[config.mk]
export PLATFORM = ihp-sg13g2
export DESIGN_NAME = b2_serial_adder
export DESIGN_NICKNAME = d
export VERILOG_FILES = /design/src/rtl/b2_serial_adder.sv
export SDC_FILE = /design/constraint.sdc
export NUM_CORES = 1
export LEC_CHECK = 0
export ABC_AREA = 0
export BUFFER_PORTS_ARGS = -buffer_cell sg13g2_buf_2
export CAP_MARGIN = 10
export CORE_MARGIN = 22
export CORE_UTILIZATION = 39
export DETAILED_ROUTE_END_ITERATION = 16
export PLACE_DENSITY = 0.63
export SYNTH_ARGS = -nofsm -noshare
export SYNTH_HDL_FRONTEND = slang
export SYNTH_SLANG_ARGS = --single-unit
[constraint.sdc]
create_clock -name clock -period 0.9 [get_ports clock]
set_clock_uncertainty 0.1 [all_clocks]
set_input_delay 0.045 -clock clock [delete_from_list [all_inputs] [get_ports clock]]
set_output_delay 0.045 -clock clock [all_outputs]
set_load 0.1 [all_outputs]
[src/rtl/b2_serial_adder.sv]
// Bit-serial adder: {cout, s} = x + y + cin, one bit per clock, LSB first,
// built from a single full-adder cell and a carry flip-flop. start/done handshake.
module b2_serial_adder #(
  parameter int N = 8
) (
  input  logic         clock,
  input  logic         reset_,
  input  logic         start,
  input  logic [N-1:0] x,
  input  logic [N-1:0] y,
  input  logic         cin,
  output logic [N-1:0] s,
  output logic         cout,
  output logic         busy,
  output logic         done
);

  localparam int CW = $clog2(N + 1);
  localparam logic [CW-1:0] LAST = CW'(N - 1);

  typedef enum logic [1:0] {
    IDLE = 2'd0,
    ADD  = 2'd1,
    DONE = 2'd2
  } state_t;

  // Full-adder cell as two half adders plus OR; returns {carry, sum}.
  function automatic logic [1:0] full_add(input logic a, input logic b, input logic c);
    logic h;
    h = a ^ b;
    return {(a & b) | (c & h), h ^ c};
  endfunction

  state_t        state_r;
  logic [N-1:0]  x_r;
  logic [N-1:0]  y_r;
  logic [N-1:0]  s_r;
  logic          c_r;
  logic [CW-1:0] cnt_r;
  logic          busy_r;
  logic          done_r;

  logic [1:0]    fa_s;
  logic [N:0]    s_shift_s;

  // Bit cell and the sum register shifted with the new bit entering at the MSB.
  always_comb begin
    fa_s      = full_add(x_r[0], y_r[0], c_r);
    s_shift_s = {fa_s[0], s_r};
  end

  // Control FSM plus operand, carry, sum and counter registers.
  always_ff @(posedge clock) begin
    if (!reset_) begin
      state_r <= IDLE;
      x_r     <= '0;
      y_r     <= '0;
      s_r     <= '0;
      c_r     <= 1'b0;
      cnt_r   <= '0;
      busy_r  <= 1'b0;
      done_r  <= 1'b0;
    end else begin
      case (state_r)
        IDLE, DONE: begin
          done_r <= 1'b0;
          if (start) begin
            x_r     <= x;
            y_r     <= y;
            c_r     <= cin;
            s_r     <= '0;
            cnt_r   <= '0;
            busy_r  <= 1'b1;
            state_r <= ADD;
          end else begin
            busy_r  <= 1'b0;
            state_r <= IDLE;
          end
        end
        ADD: begin
          s_r   <= s_shift_s[N:1];
          x_r   <= x_r >> 1'b1;
          y_r   <= y_r >> 1'b1;
          c_r   <= fa_s[1];
          cnt_r <= cnt_r + CW'(1);
          if (cnt_r == LAST) begin
            busy_r  <= 1'b0;
            done_r  <= 1'b1;
            state_r <= DONE;
          end else begin
            busy_r  <= 1'b1;
            done_r  <= 1'b0;
            state_r <= ADD;
          end
        end
        default: begin
          busy_r  <= 1'b0;
          done_r  <= 1'b0;
          state_r <= IDLE;
        end
      endcase
    end
  end

  assign s    = s_r;
  assign cout = c_r;
  assign busy = busy_r;
  assign done = done_r;

endmodule
[ihp-sg13g2_excerpts/config.mk]
# Some lines of ihp-sg13g2/config.mk
# The design's config.mk overrides what is set with ?=.
export DONT_USE_CELLS += \
sg13g2_lgcp_1 \
sg13g2_sighold \
sg13g2_slgcp_1 \
sg13g2_dfrbp_2
export MIN_ROUTING_LAYER    ?= Metal2
export MAX_ROUTING_LAYER    ?= Metal5
[ihp-sg13g2_excerpts/tech.lef]
# Some lines of ihp-sg13g2/lef/sg13g2_tech.lef
LAYER Metal2
  TYPE ROUTING ;
  DIRECTION VERTICAL ;
  PITCH 0.48 ;
  WIDTH 0.20 ;
END Metal2
LAYER Metal3
  TYPE ROUTING ;
  DIRECTION HORIZONTAL ;
  PITCH 0.42 ;
  WIDTH 0.20 ;
END Metal3
LAYER Metal4
  TYPE ROUTING ;
  DIRECTION VERTICAL ;
  PITCH 0.48 ;
  WIDTH 0.20 ;
END Metal4
LAYER Metal5
  TYPE ROUTING ;
  DIRECTION HORIZONTAL ;
  PITCH 0.42 ;
  WIDTH 0.20 ;
END Metal5
# Some lines of ihp-sg13g2/lef/sg13g2_stdcell.lef
SITE CoreSite
  CLASS CORE ;
  SIZE 0.48 BY 3.78 ;
END CoreSite
[ihp-sg13g2_excerpts/setRC.tcl]
# Some lines of ihp-sg13g2/setRC.tcl
# kohm/um and pF/um, for estimates until the routed wires are extracted.
set_layer_rc -layer Metal2 -resistance 2.53519E-03 -capacitance 1.69121E-04
set_layer_rc -layer Metal3 -resistance 1.54329E-03 -capacitance 1.82832E-04
set_layer_rc -layer Metal4 -resistance 6.31424E-04 -capacitance 1.66454E-04
set_layer_rc -layer Metal5 -resistance 6.84051E-04 -capacitance 8.57431E-05
set_wire_rc -signal -resistance 2.07259E-03 -capacitance 1.73072E-04
set_wire_rc -clock -resistance 2.48603E-03 -capacitance 1.44812E-04
[ihp-sg13g2_excerpts/cells.lib]
/* An excerpt, not the whole library; the values are those that the flow read. It holds, for a
   selection of cell families, the type with the most total area after synthesis of the first run.
   It also covers part of the worst setup path after synthesis of the first run. Delay tables are
   given for some arcs of that path. Of an arc's conditions, only those that set its delay on the
   path are kept. Further tables are examples, with their first few index points only. Everything
   else is left out. */
/* ihp-sg13g2/lib/sg13g2_stdcell_typ_1p20V_25C.lib */
library (sg13g2_stdcell_typ_1p20V_25C) {
  delay_model : table_lookup;
  capacitive_load_unit (1,pf);
  leakage_power_unit : "1pW";
  time_unit : "1ns";
  voltage_unit : "1V";
  nom_temperature : 25;
  nom_voltage : 1.2;
  operating_conditions (sg13g2_stdcell_typ_1p20V_25C) {
    process : 1;
    temperature : 25;
    voltage : 1.2;
  }
  lu_table_template (TIMING_DELAY_7x7ds1) {
    variable_1 : input_net_transition;
    variable_2 : total_output_net_capacitance;
  }
  power_lut_template (passive_POWER_7x1ds1) {
    variable_1 : input_transition_time;
  }
  cell (sg13g2_a22oi_1) {
    area : 10.8486;
    pin (Y) {
      direction : "output";
      function : "!((A1*A2)+(B1*B2))";
      max_capacitance : 0.3;
      timing () {
        related_pin : "B1";
        timing_sense : negative_unate;
        timing_type : combinational;
        when : "(A1 * !A2)";
        cell_rise (TIMING_DELAY_7x7ds1) {
          index_1 ("0.0186, 0.0966, 0.174, 0.3294, 0.6408, 1.263, 2.5074");
          index_2 ("0.001, 0.0234, 0.039, 0.0648, 0.108, 0.18, 0.3");
          values ( \
            "0.0570122, 0.189285, 0.279486, 0.428416, 0.677611, 1.09264, 1.78424", \
            "0.0875936, 0.225227, 0.315707, 0.46484, 0.714441, 1.12967, 1.82213", \
            "0.108453, 0.259634, 0.350844, 0.499918, 0.749359, 1.16515, 1.85599", \
            "0.1374, 0.321113, 0.41991, 0.572738, 0.822456, 1.23777, 1.92887", \
            "0.176961, 0.416226, 0.535882, 0.70812, 0.969771, 1.38781, 2.07851", \
            "0.227735, 0.547114, 0.701041, 0.916426, 1.22169, 1.67299, 2.37297", \
            "0.292571, 0.718108, 0.926576, 1.20906, 1.60081, 2.14383, 2.92616" \
          );
        }
      }
    }
    pin (A1) {
      direction : "input";
      capacitance : 0.00310361;
      rise_capacitance : 0.00308057;
      fall_capacitance : 0.00312665;
    }
    pin (A2) {
      direction : "input";
      capacitance : 0.00309569;
      rise_capacitance : 0.00314706;
      fall_capacitance : 0.00304433;
    }
    pin (B1) {
      direction : "input";
      capacitance : 0.00303787;
      rise_capacitance : 0.00317505;
      fall_capacitance : 0.0029007;
    }
    pin (B2) {
      direction : "input";
      capacitance : 0.00301539;
      rise_capacitance : 0.00307879;
      fall_capacitance : 0.002952;
    }
  }
  cell (sg13g2_buf_8) {
    area : 23.5872;
    pin (X) {
      direction : "output";
      function : "A";
      max_capacitance : 2.4;
      timing () {
        related_pin : "A";
        timing_sense : positive_unate;
        timing_type : combinational;
        cell_fall (TIMING_DELAY_7x7ds1) {
          index_1 ("0.0186, 0.0966, 0.174, 0.3294, 0.6408, 1.263, 2.5074");
          index_2 ("0.001, 0.1872, 0.312, 0.5184, 0.864, 1.44, 2.4");
          values ( \
            "0.0630408, 0.128584, 0.164302, 0.222447, 0.319423, 0.480942, 0.749679", \
            "0.100198, 0.166951, 0.202729, 0.260967, 0.357986, 0.519298, 0.787991", \
            "0.124937, 0.193854, 0.229647, 0.287936, 0.384826, 0.546217, 0.814808", \
            "0.160674, 0.234479, 0.270332, 0.328381, 0.425315, 0.58644, 0.855168", \
            "0.209615, 0.292884, 0.329405, 0.386781, 0.483137, 0.643491, 0.912004", \
            "0.270826, 0.368124, 0.405768, 0.465241, 0.5607, 0.720198, 0.98756", \
            "0.347584, 0.465706, 0.509064, 0.569767, 0.666411, 0.82741, 1.09411" \
          );
        }
      }
    }
    pin (A) {
      direction : "input";
      capacitance : 0.00856578;
      rise_capacitance : 0.00870885;
      fall_capacitance : 0.00842272;
    }
  }
  cell (sg13g2_dfrbpq_1) {
    area : 48.9888;
    cell_leakage_power : 510.516;
    pin (Q) {
      direction : "output";
      function : "IQ";
      max_capacitance : 0.3;
    }
    pin (CLK) {
      direction : "input";
      capacitance : 0.00276968;
      rise_capacitance : 0.00296935;
      fall_capacitance : 0.00253673;
      internal_power () {
        rise_power (passive_POWER_7x1ds1) {
          index_1 ("0.0186, 0.0966");
          values ( \
            "0.0110468, 0.0106605" \
          );
        }
      }
    }
    pin (D) {
      direction : "input";
      capacitance : 0.00141962;
      rise_capacitance : 0.00140953;
      fall_capacitance : 0.00142972;
    }
    pin (RESET_B) {
      direction : "input";
      capacitance : 0.00508666;
      rise_capacitance : 0.00509659;
      fall_capacitance : 0.00507838;
    }
    ff (IQ,IQN) {
      clear : "RESET_B'";
      clocked_on : "CLK";
      next_state : "D";
    }
  }
  cell (sg13g2_mux2_1) {
    area : 18.144;
    cell_leakage_power : 246.339;
    pin (X) {
      direction : "output";
      function : "(!S*A0)+(S*A1)";
      max_capacitance : 0.3;
    }
    pin (A0) {
      direction : "input";
      capacitance : 0.00278055;
      rise_capacitance : 0.00282301;
      fall_capacitance : 0.00273808;
    }
    pin (A1) {
      direction : "input";
      capacitance : 0.00288461;
      rise_capacitance : 0.0029269;
      fall_capacitance : 0.00284232;
    }
    pin (S) {
      direction : "input";
      capacitance : 0.00505031;
      rise_capacitance : 0.00509659;
      fall_capacitance : 0.00500403;
    }
  }
  cell (sg13g2_nor2_2) {
    area : 10.8864;
    cell_leakage_power : 165.861;
    pin (Y) {
      direction : "output";
      function : "!(A+B)";
      max_capacitance : 0.3;
      timing () {
        related_pin : "A";
        timing_sense : negative_unate;
        timing_type : combinational;
        cell_fall (TIMING_DELAY_7x7ds1) {
          index_1 ("0.0186, 0.0966, 0.174, 0.3294, 0.6408, 1.263, 2.5074");
          index_2 ("0.001, 0.0234, 0.039, 0.0648, 0.108, 0.18, 0.3");
          values ( \
            "0.0236448, 0.0508169, 0.0683908, 0.097183, 0.145152, 0.224997, 0.357875", \
            "0.0488899, 0.091966, 0.11369, 0.145627, 0.195128, 0.275196, 0.407952", \
            "0.0630889, 0.119788, 0.147083, 0.184969, 0.24015, 0.323685, 0.457255", \
            "0.0821447, 0.160538, 0.196736, 0.246165, 0.313683, 0.409898, 0.552432", \
            "0.107761, 0.21851, 0.269656, 0.336558, 0.427792, 0.549322, 0.718819", \
            "0.140389, 0.295625, 0.369342, 0.466302, 0.592059, 0.759088, 0.979223", \
            "0.180284, 0.392225, 0.497334, 0.637543, 0.821696, 1.05597, 1.36156" \
          );
        }
      }
    }
    pin (A) {
      direction : "input";
      capacitance : 0.00580332;
      rise_capacitance : 0.0057576;
      fall_capacitance : 0.00584904;
    }
    pin (B) {
      direction : "input";
      capacitance : 0.00560432;
      rise_capacitance : 0.00575112;
      fall_capacitance : 0.00545751;
    }
  }
  cell (sg13g2_o21ai_1) {
    area : 9.072;
    cell_leakage_power : 126.64;
    pin (Y) {
      direction : "output";
      function : "!((A1+A2)*B1)";
      max_capacitance : 0.3;
    }
    pin (A1) {
      direction : "input";
      capacitance : 0.00337155;
      rise_capacitance : 0.00346418;
      fall_capacitance : 0.00327892;
    }
    pin (A2) {
      direction : "input";
      capacitance : 0.0033406;
      rise_capacitance : 0.00352754;
      fall_capacitance : 0.00315366;
    }
    pin (B1) {
      direction : "input";
      capacitance : 0.00320963;
      rise_capacitance : 0.00329962;
      fall_capacitance : 0.00311964;
    }
  }
}
==> Word-level counts from Yosys, hierarchy flattened <==
Cells that the tools add are included.
{ "op_classes": {"bitwise_logic": 5, "muxes": 17, "add_sub_neg": 1, "reduce_logical": 5, "n_eq_ne": 4} }
{ "ops": {"columns": ["cell", "n"], "rows": [
  ["$pmux 8 s2", 3],
  ["$mux 8", 3],
  ["$pmux 4 s2", 1],
  ["$mux 1", 5],
  ["$add 4x1->4 const B", 1],
  ["$eq 4x3->1 const B", 1],
  ["$mux 4", 1],
  ["$pmux 1 s2", 2],
  ["$pmux 2 s2", 1],
  ["$reduce_and 2->1", 2],
  ["$and 1x1->1", 2],
  ["$eq 2x1->1 const B", 1],
  ["$eq 2x2->1 const B", 1],
  ["$logic_not 2->1", 1],
  ["$mux 2", 1],
  ["$ne 2x2->1 const B", 1],
  ["$reduce_bool 2->1", 1],
  ["$reduce_or 2->1", 1],
  ["$xor 1x1->1", 2],
  ["$or 1x1->1", 1]
]} }
{ "totals": {"wordCells": 40, "ff_bits": 33, "inputBits": 20, "out_inout_bits": 11} }

==> Logic depth before layout (Yosys ltp) <==
Gate-level depths: netlist of the first run.
{ "depth": {"word_depth": 4, "ltp_mapped": 6, "mapped_depth_nobuf": 4} }

==> Worst setup path before layout of the first run <==
OpenSTA, ideal clock, no wires.
{ "synth_path": {"kind": "reg2reg", "startpoint": "reg state_r[0]", "endpoint": "reg s_r[1], in the netlist s[1]", "synth_period_minus_slack_ns": 1.262, "path_stages_with_launch": 7, "setup_slack_ns": -0.362, "setup_ns": 0.124, "path_buffers": 2, "t_arrival_ns": 1.038, "required_time_ns": 0.676, "cell_sequence": "dfrbpq_1 > nor2b_1 > buf_8 > nor2_2 > buf_8 > a22oi_1 > nor2_1"} }
{ "synth_between": {"elab_chain_len": 4, "elab_cells_between_ends": 8, "cone_classes": "3 x eq/ne; 1 x mux; 4 x reduce/logical"} }
{ "synth_lines": {"columns": ["item", "line_no", "source"], "rows": [
  ["start: declaration", "34", "state_t state_r;"],
  ["start signal: assignment", "55", "state_r <= IDLE;"],
  ["start signal: assignment", "74", "state_r <= ADD;"],
  ["start signal: assignment", "77", "state_r <= IDLE;"],
  ["$eq 2x2->1 / $logic_not 2->1 (equally long branches)", "64", "case (state_r)"],
  ["$reduce_or 2->1", "64", null],
  ["$ne 2x2->1 (no source line) / $reduce_bool 2->1 (equally long branches)", null, null],
  ["$reduce_and 2->1 (no source line)", null, null],
  ["end signal: assignment", "81", "s_r <= s_shift_s[N:1];"],
  ["end: declaration", "37", "logic [N-1:0] s_r;"]
]} }
Several ways; a longest one is shown, not always the timed one.
A chain may end at the register's enable or synchronous reset.

==> Worst setup path in the final report of the first run <==
{ "layout_path": {"startpoint": "reg state_r[0]", "endpoint": "reg y_r[3]"} }
{ "layout_between": {"elab_chain_len": 4, "elab_cells_between_ends": 8, "cone_classes": "3 x eq/ne; 1 x mux; 4 x reduce/logical"} }
{ "layout_lines": {"columns": ["item", "line_no", "source"], "rows": [
  ["$eq 2x2->1 / $logic_not 2->1 (equally long branches)", "64", null],
  ["$reduce_or 2->1", "64", null],
  ["$ne 2x2->1 (no source line) / $reduce_bool 2->1 (equally long branches)", null, null],
  ["$reduce_and 2->1 (no source line)", null, null],
  ["end signal: assignment", "69", "y_r <= y;"],
  ["end signal: assignment", "83", "y_r <= y_r >> 1'b1;"],
  ["end: declaration", "36", "logic [N-1:0] y_r;"]
]} }
Several ways; a longest one is shown, not always the timed one.

==> Cells and area after synthesis of the first run, for the excerpt's cell types <==
{ "synth_cells_by_type": {"columns": ["lib_cell", "n", "total_area_um2"], "rows": [
  ["dfrbpq_1", 32, 1567.6],
  ["nor2_2", 17, 185.1],
  ["mux2_1", 8, 145.2],
  ["o21ai_1", 16, 145.2],
  ["buf_8", 5, 117.9],
  ["a22oi_1", 9, 97.6],
  ["types not in the excerpt (20)", 67, 709.4],
  ["total", 154, 2968.0]
]} }

==> Cell delays on the worst setup path before layout of the first run <==
OpenSTA, ideal clock, no wires.
{ "synth_path_start": {"kind": "reg2reg", "launch_clock_arrival_ns": 0.0000} }
{ "synth_path_arcs": {"columns": ["lib_cell", "pins", "edge_in_out", "input_slew_ns", "output_load_pF", "arc_delay_ns"], "rows": [
  ["dfrbpq_1", "CLK -> Q", "rise -> rise", 0.0000, 0.1135, 0.4626],
  ["nor2b_1", "B_N -> Y", "rise -> rise", 0.4646, 0.0087, 0.2220],
  ["buf_8", "A -> X", "rise -> rise", 0.0950, 0.0446, 0.1102],
  ["nor2_2", "A -> Y", "rise -> fall", 0.0385, 0.0117, 0.0450],
  ["buf_8", "A -> X", "fall -> fall", 0.0327, 0.0291, 0.0797],
  ["a22oi_1", "B1 -> Y", "fall -> rise", 0.0269, 0.0030, 0.0721],
  ["nor2_1", "B -> Y", "rise -> fall", 0.1078, 0.0014, 0.0464]
]} }
{ "synth_path_end": {"t_arrival_ns": 1.0378, "required_time_ns": 0.6762, "setup_slack_ns": -0.3616} }

==> flow_summary.json, run 1 <==
{
  "outcome": "finished, violations left",
  "violated_checks": "negative setup slack",
  "fmax_ghz": 1.05,
  "period_minus_slack_ns": 0.956,
  "report.final.setup_viol": 12,
  "tritoncts_num_sinks": 32,
  "hold_path_class": "input port to flip-flop",
  "setup.worst_path.end": "y_r[3]",
  "final-hold-violation-count": 0,
  "worstRegToRegCells": 6,
  "clockRootBuffer": "buf_4",
  "rows": 22,
  "max-slew-margin-rel_pct": 91.3,
  "critical_path.reg2reg.startpoint": "state_r[0]",
  "timing_max_transition_violations_final": 0,
  "placeableCoreArea_sq_um": 7220,
  "mostFrequentLayoutCell": "buf_2",
  "worstPathRequired_ns": 0.91,
  "clock_latency_on_the_worst_skew_pair_ns": 0.22,
  "nature_of_the_critical_path_endpoint": "flip-flop",
  "avgRoutedWirePerCell_microns": 20.6,
  "grtUsageTotal_pct": 4.31,
  "synth_top_area_share_pct": 52.8,
  "most-common-layout-cells": "buf_2, tiehi, dfrbpq_1",
  "cts_buffers": 9,
  "grt_pass1_wl_microns": 8050,
  "synth.distinct_cells": 26,
  "num-fill-cells": 410,
  "routed_wirelength_microns": 5220,
  "chip_width_microns": 131,
  "largest_area_contributor_in_the_netlist": "dfrbpq_1",
  "floorplan.die_area_sq_um": 17200,
  "final_layout_size_suffix_gt1_share_pct": 36.0,
  "pin_count": 31,
  "power_leakage_nw": 229,
  "slack_of_the_critical_path_ns": -0.0556,
  "grt_max_degree": 9,
  "global_placement_routability_congestion": 0.501,
  "initialDrtViolationCount": 64,
  "cts.htree.levels": 3,
  "multiInputGateArea_sq_um": 1200,
  "power.density_cell_area_nw_per_um2": 837,
  "ys_warn_count": 1,
  "ff_latch_count_synth": 32,
  "initial_utilization_pct": 41.1,
  "critical_path_arrival_ns": 0.96,
  "well_tap_count": 0,
  "dieHeight_microns": 131,
  "antenna_cells_inserted": 0,
  "tightestPinTransition_ns": 0.218,
  "worst_setup_hold_path_clk_slew_ns": 0.04,
  "cts_tree": "built",
  "ys.flop_type": "dfrbpq_1",
  "synth.yosys.seq_area_share_pct": 52.8,
  "post-route-drc-count": 0,
  "pre_cts_ws_ns": -0.0495,
  "syn_inst": 154,
  "period_share_pct": 106,
  "num-nets-final": 269,
  "cts_buffer_depth": 2,
  "numPortBuffers": 30,
  "initial_antenna_violation_count": 0,
  "seqCellArea_sq_um": 1570,
  "drv_fanout": 0,
  "ff2ff_setup_slack_ns": -0.06,
  "drv_cap": 0,
  "setup_tns_ns": -0.169,
  "ant_nets": 0,
  "area_growth_syn_to_layout_pct": 32.7,
  "critPathKind": "flip-flop to flip-flop",
  "grt_setup_unrepaired": "yes",
  "stdcell_area_sq_um": 3940,
  "hpwlAfterDp_microns": 3960,
  "routed-via-count": 1250,
  "maximum_resistive_drop_on_vdd_mv": 5.33,
  "placed_cell_area_sq_um": 3540,
  "path_max_fanout": 7,
  "post_drt_via_cell_ratio": 4.94,
  "drt_pass1_iterations": 4,
  "setup.worst_path.start": "state_r[0]",
  "synth.top_cells.by_area": "dfrbpq_1, nor2_2, nor2_1",
  "start_kind": "flip-flop",
  "synth_area_per_cell_sq_um": 19.3,
  "syn-cell-area_sq_um": 2970,
  "crit-reg2reg-capture": "y_r[3]",
  "grt_pass1_vias": 1297,
  "grt_overflow_total": 0
}
[report_power, final]
group,switching (W),internal [W]
registers,0.0000327,0.00202
clock network,0.000341,0.000439
logic,0.000223,0.000237
total,0.000598,0.00270
[cells in the mapped netlist, drive strengths merged, types with 2 or more instances]
| master | n |
|---|---|
| nor2 | 42 |
| o21ai | 16 |
| nand2 | 3 |
| mux2 | 15 |
| nor3 | 3 |
| dfrbpq | 32 |
| nand2b | 4 |
| nand3 | 3 |
| nor2b | 2 |
| buf | 11 |
| xnor2 | 3 |
| a21oi | 7 |
| a22oi | 9 |
[sequential cells by signal, indices dropped and copies added (netlist names)]
name     count
cnt_r        4
cout         1
done         1
s            8
state_r      2
x_r          8
y_r          8
[metal layers]
metal | vias to the layer above | global-route usage, % | routed length (microns)
Metal5 | - | 0 | 0
Metal4 | 0 | 0 | 11
Metal3 | 4 | 6.94 | 2200
Metal2 | 529 | 10.7 | 3010
Metal1 | 717 | - | -
[kinds of logic (layout without fill, tap and decap cells)]
group	after synthesis	after routing	synth area share [%]
AOI/OAI and AO/OA	32	32	10.3
xor gates and xnor gates	3	3	1.47
buffers and inverters	12	80	7.46
DFF	32	32	52.8
muxes	15	15	9.60
other	1	32	0.245
and+or+nand+nor	59	59	18.1
[worst min-delay path by stage]
stage	startpoint	to	slack (ns)	cells after the start
after global placement	x[7]	x_r[7]	0.14	3
after global routing	y[4]	y_r[4]	0.006	4
final	y[6]	y_r[6]	0.005	4
after detailed placement	x[7]	x_r[7]	0.15	3
after floorplan	x[7]	x_r[7]	0.07	2
after CTS	y[4]	y_r[4]	0.001	4
[stage by stage]
step,hold slack (ns),cells,utilization (%),total power [W]
global route,0.00573,253,54.5,0.00342
CTS,0.000958,249,53.3,0.00330
finish,0.00461,253,54.5,0.00330
floorplan,0.0734,185,-,0.00240
global placement,0.143,226,49.0,0.00249
detailed placement,0.145,226,49.0,0.00249
[critical path: stages, from the launching register on]
cell and delay, ns:
dfrbpq_2 0.19, buf_2 0.09, nand2b_1 0.08, buf_8 0.10, buf_4 0.09, o21ai_1 0.14, nor2_2 0.05
[cell type report]
class,count,area share [%]
sequential,32,39.9
multi-input combinational,109,30.5
timing repair buffer,64,19.1
tie,32,5.90
clock buffer,15,4.42
inverter,1,0.184
[timing repair]
item | 4_1_cts | 5_1_grt
resized for setup | 4 | 6
endpoints found under the setup margin | 22 | 30
setup buffers | 1 | 0
pin swaps | 7 | 2
hold buffers | 7 | 4
hold endpoints to repair | 9 | 4
Note: power is estimated with default switching activity, not from simulation.
==> inputs of run 2 (changes only) <==
PLACE_DENSITY = 0.61   (was 0.63)
clock period = 1.1 ns   (was 0.9 ns; I/O delays follow)
==> run 2 against run 1 <==
  * The run now ends clean
  * Fmax fell by 6.0%
  * Sequential cell count did not move
  * Wire length shrank 4.8%
  * Critical path depth fell by 1
  * Design area fell by 5.8%
  * Highest routed layer unchanged
==> flow_summary.json, run 2 (synthesis results as in run 1) <==
{
  "outcome": "complete, no violations",
  "hpwlAfterDp_microns": 3810,
  "multiInputGateArea_sq_um": 1170,
  "power.density_cell_area_nw_per_um2": 716,
  "worst_setup_hold_path_clk_slew_ns": 0.04,
  "antenna_cells_inserted": 0,
  "p_clk_share_pct": 24.8,
  "post_drt_via_cell_ratio": 4.87,
  "avgRoutedWirePerCell_microns": 20.3,
  "tightestPinTransition_ns": 0.218,
  "final_layout_size_suffix_gt1_share_pct": 29.8,
  "dieHeight_microns": 131,
  "placed_cell_area_sq_um": 3400,
  "area_growth_syn_to_layout_pct": 25.1,
  "maximum_resistive_drop_on_vdd_mv": 10.6,
  "ff2ff_setup_slack_ns": 0.08,
  "worstRegToRegCells": 5,
  "p_int_w": 0.00217,
  "critPathTopFamily": "buffers and inverters",
  "crit-reg2reg-capture": "y_r[6]",
  "drv_cap": 0,
  "grtUsageTotal_pct": 4.31,
  "clockRootBuffer": "buf_4",
  "mostFrequentLayoutCell": "buf_2",
  "timing_max_transition_violations_final": 0,
  "critical_path.reg2reg.startpoint": "state_r[0]",
  "num-fill-cells": 434,
  "setup.worst_path.end": "y_r[6]",
  "cp_slowest_stage_delay_ns": 0.21,
  "routed_wirelength_microns": 4970,
  "initial_utilization_pct": 41.1,
  "post-route-drc-count": 0,
  "cts_buffers": 9,
  "most-common-layout-cells": "buf_2, tiehi, dfrbpq_1",
  "power_switching_w": 0.000483,
  "period_minus_slack_ns": 1.02,
  "placeableCoreArea_sq_um": 7220,
  "ant_nets": 0,
  "seqCellArea_sq_um": 1570,
  "start_kind": "flip-flop",
  "critPathKind": "flip-flop to flip-flop",
  "critical_path_arrival_ns": 1.02,
  "cts_buffer_depth": 2,
  "drv_fanout": 0,
  "power.share.switching_pct": 18.2,
  "path_common_cell": "nor2_2",
  "fmax_ghz": 0.984,
  "worst_path_max_delay_cell": "dfrbpq_2",
  "worstPathRequired_ns": 1.11,
  "grt_overflow_total": 0,
  "slack_of_the_critical_path_ns": 0.0836,
  "rows": 22,
  "well_tap_count": 0,
  "report.final.setup_viol": 0,
  "routed-via-count": 1193,
  "nature_of_the_critical_path_endpoint": "flip-flop",
  "cts_tree": "built",
  "report.power.total_w": 0.00266,
  "combinational_group_share_of_total_power_pct": 11.8,
  "critical_path.n_buffers_inverters": 2,
  "period_share_pct": 92.4,
  "hold_path_class": "input port to flip-flop",
  "global_placement_routability_congestion": 0.501,
  "grt_pass1_wl_microns": 7880,
  "chip_width_microns": 131,
  "stdcell_area_sq_um": 3710,
  "setup.worst_path.start": "state_r[0]",
  "initialDrtViolationCount": 43,
  "num-nets-final": 260,
  "post_cts_resize_count": 0,
  "power_leakage_nw": 237,
  "clock_latency_on_the_worst_skew_pair_ns": 0.22,
  "grt_setup_unrepaired": "no",
  "floorplan.die_area_sq_um": 17200,
  "max-slew-margin-rel_pct": 91.3,
  "timing.critical_path.cells": "nor2b_1 -> buf_2 -> buf_1 -> nor2_2 -> nor2_2",
  "pin_count": 31,
  "tritoncts_num_sinks": 32,
  "numPortBuffers": 30,
  "drt_pass1_iterations": 4,
  "initial_antenna_violation_count": 0,
  "seq_power_share_pct": 63.3,
  "grt_pass1_vias": 1298,
  "critical_path_cell_count": 5,
  "cts.htree.levels": 3,
  "setup_tns_ns": 0,
  "path_max_fanout": 8,
  "finish.utilization_pct": 51.4,
  "grt_max_degree": 9,
  "pre_cts_ws_ns": 0.0891,
  "final-hold-violation-count": 0
}
## run 2: changes by cell type in the layout (fill, tap and decap cells not counted), moves of 3 or more
cell and delta:
buf_4 -6, buf_1 +5, buf_8 -4, nor2_1 +4
nor2_2 -4, dlygate4sd3_1 -3
## run 2: metal layers
| metal | routed length, microns | up-vias | GRT usage [%] |
|---|---|---|---|
| Metal1 | - | 695 | - |
| Metal5 | 0 | - | 0 |
| Metal4 | 33 | 0 | 0 |
| Metal3 | 2330 | 9 | 7.43 |
| Metal2 | 2610 | 489 | 10.1 |
## run 2: worst min-delay path by stage
stage	depth (start not counted)	start	to	slack (ns)
floorplan	2	x[7]	x_r[7]	0.08
global placement	3	x[7]	x_r[7]	0.15
detailed placement	3	x[7]	x_r[7]	0.16
CTS	4	y[2]	y_r[2]	0.001
global route	4	x[3]	x_r[3]	0.001
finish	4	y[2]	y_r[2]	0.009
## run 2: timing repair
action | 4_1_cts | 5_1_grt
endpoints found under the setup margin | 0 | 0
endpoints found under the hold margin | 9 | 2
setup buffers | 0 | 0
hold buffers | 6 | 2
## run 2: power groups by stage
stage	Clock, W	Sequential (W)	Combinational, W
after global placement	0	0.00170	0.000297
after detailed placement	0	0.00170	0.000297
final	0.000660	0.00168	0.000314
after global routing	0.000732	0.00169	0.000347
after floorplan	0	0.00172	0.000235
after CTS	0.000678	0.00168	0.000312
## run 2: layout make-up
| cell class | instances | area share (%) |
|---|---|---|
| Sequential cell | 32 | 42.3 |
| Multi-Input combinational cell | 109 | 31.6 |
| Timing Repair Buffer | 55 | 14.8 |
| Tie cell | 32 | 6.26 |
| Clock buffer | 16 | 4.89 |
| Inverter | 1 | 0.147 |
## run 2: through the flow
step	cells	hold slack, ns
global placement	221	0.152
floorplan	185	0.0834
finish	245	0.00926
CTS	243	0.00108
detailed placement	221	0.156
global route	245	0.00138
## run 2: tightest hold or removal path: stages
cell,delay (ns)
buf_2,0.05
mux2_1,0.09
nor2_2,0.03
nor2_2,0.04
==> inputs of run 3 (changes only) <==
CORE_UTILIZATION = 60   (was 39)
PLACE_DENSITY = 0.88   (was 0.61)
SLEW_MARGIN = 15   (was default)
==> run 3 against run 2 <==
  * Clock power shrank 3%
  * Register-to-register slack is essentially flat
  * Largest cell class unchanged
  * First-iteration DRC count grew 95%
  * Critical path depth is the same
==> flow_summary.json, run 3 (synthesis results as in run 1) <==
{
  "outcome": "complete, no violations",
  "cts_buffers": 9,
  "nature_of_the_critical_path_endpoint": "flip-flop",
  "hold_path_class": "input port to flip-flop",
  "report.final.setup_viol": 0,
  "path_common_cell": "nor2_1",
  "chip_width_microns": 114,
  "initialDrtViolationCount": 84,
  "avgRoutedWirePerCell_microns": 22.1,
  "critical_path_cell_count": 5,
  "drv_fanout": 0,
  "numPortBuffers": 30,
  "worstPathRequired_ns": 1.11,
  "timing.hold.worst_path_depth": 4,
  "routed_wirelength_microns": 5280,
  "critical_path_arrival_ns": 1.02,
  "timing_max_transition_violations_final": 0,
  "area_growth_syn_to_layout_pct": 23.7,
  "tritoncts_num_sinks": 32,
  "global_placement_routability_congestion": 0.504,
  "period_minus_slack_ns": 1.01,
  "maximum_resistive_drop_on_vdd_mv": 4.72,
  "drt_pass1_iterations": 5,
  "placed_insts": 219,
  "worstRegToRegCells": 5,
  "mostFrequentLayoutCell": "buf_2",
  "cp_slowest_stage_delay_ns": 0.22,
  "grt_pass1_wl_microns": 8290,
  "max-slew-margin-rel_pct": 91.3,
  "period_share_pct": 91.8,
  "clock_latency_on_the_worst_skew_pair_ns": 0.22,
  "most-common-layout-cells": "buf_2, tiehi, dfrbpq_1",
  "seq_power_share_pct": 63.6,
  "critPathTopFamily": "multiplexers",
  "grt_overflow_total": 0,
  "hpwlAfterDp_microns": 4150,
  "grt_max_degree": 9,
  "tightestPinTransition_ns": 0.219,
  "timing.critical_path.cells": "nor2b_2 -> buf_1 -> mux2_2 -> nor2_1 -> nor2_1",
  "cts_buffer_depth": 2,
  "power_leakage_nw": 90.7,
  "fmax_ghz": 0.990,
  "floorplan.die_area_sq_um": 13100,
  "dieHeight_microns": 114,
  "well_tap_count": 0,
  "rows": 18,
  "p_int_w": 0.00217,
  "post_drt_via_cell_ratio": 5.37,
  "num-nets-final": 255,
  "finish.utilization_pct": 77.0,
  "finalNonFillerCells": 239,
  "grtUsageTotal_pct": 6.11,
  "grt_setup_unrepaired": "no",
  "drv_cap": 0,
  "power_switching_w": 0.000484,
  "clockRootBuffer": "buf_4",
  "power.density_cell_area_nw_per_um2": 722,
  "pin_count": 31,
  "critical_path.n_buffers_inverters": 1,
  "grt_pass1_vias": 1289,
  "critPathKind": "flip-flop to flip-flop",
  "initial_antenna_violation_count": 0,
  "combinational_group_share_of_total_power_pct": 12.3,
  "start_kind": "flip-flop",
  "setup_tns_ns": 0,
  "initial_utilization_pct": 62.3,
  "power.share.switching_pct": 18.3,
  "final_layout_size_suffix_gt1_share_pct": 32.2,
  "ant_nets": 0,
  "routed-via-count": 1284,
  "worst_path_max_delay_cell": "mux2_2",
  "placeableCoreArea_sq_um": 4770,
  "cts_tree": "built",
  "antenna_cells_inserted": 0,
  "worst_setup_hold_path_clk_slew_ns": 0.04,
  "p_clk_share_pct": 24.2,
  "cts.htree.levels": 3,
  "final-hold-violation-count": 0,
  "post-route-drc-count": 0,
  "path_max_fanout": 5
}
run 3: cell types whose count changed in the layout (fill, tap and decap cells not counted), sizes merged:
cell and delta:
dlygate4sd3 -4, buf -2
run 3: final timing paths:
path	slack, ns	endpoint	start
min	0.02	y_r[1]	y[1]
max	0.09	x_r[3]	state_r[0]
max reg2reg	0.09	x_r[3]	state_r[0]
min reg2reg	0.21	state_r[1]	cnt_r[3]
run 3: power by group through the flow:
stage                     sequential [W]  combinational [W]  clock (W)
final                            0.00169           0.000325   0.000641
after global routing             0.00169           0.000351   0.000710
after CTS                        0.00168           0.000319   0.000657
after detailed placement         0.00170           0.000309          0
after global placement           0.00170           0.000297          0
after floorplan                  0.00172           0.000235          0
run 3: what timing repair did:
| action | 4_1_cts | 5_1_grt |
|---|---|---|
| endpoints found under the setup margin | 0 | 20 |
| resized for setup | 0 | 2 |
| hold endpoints to repair | 8 | 0 |
| hold buffers | 4 | 0 |
| setup buffers | 0 | 1 |
run 3: metrics by stage:
step	power [W]	setup WS (ns)	instance area [sq um]	hold WS, ns
floorplan	0.00196	0.0163	3200	0.0834
global placement	0.00199	0.105	3420	0.153
detailed placement	0.00201	0.0348	3420	0.163
CTS	0.00266	0.00737	3660	0.0142
global route	0.00275	0.0533	3670	0.00893
finish	0.00265	0.0903	3670	0.0202
run 3: final cells by class:
type                       instances  area [sq um]
sequential                        32          1570
timing repair buffer              50           512
inverter                           1          5.44
tie                               32           232
multi-input combinational        109          1180
clock buffer                      15           174
fill                             220          1100
run 3: metal layers:
metal | track usage, % | routed length (microns)
Metal5 | 0 | 0
Metal3 | 8.09 | 2120
Metal2 | 17.7 | 2960
Metal4 | 0 | 199
run 3: worst register-to-register path: cells and delay by family, from the launching register on:
family,cells,stage delay (ns)
flops,1,0.21
mux,1,0.22
buf+inv,1,0.18
simple gates,3,0.19
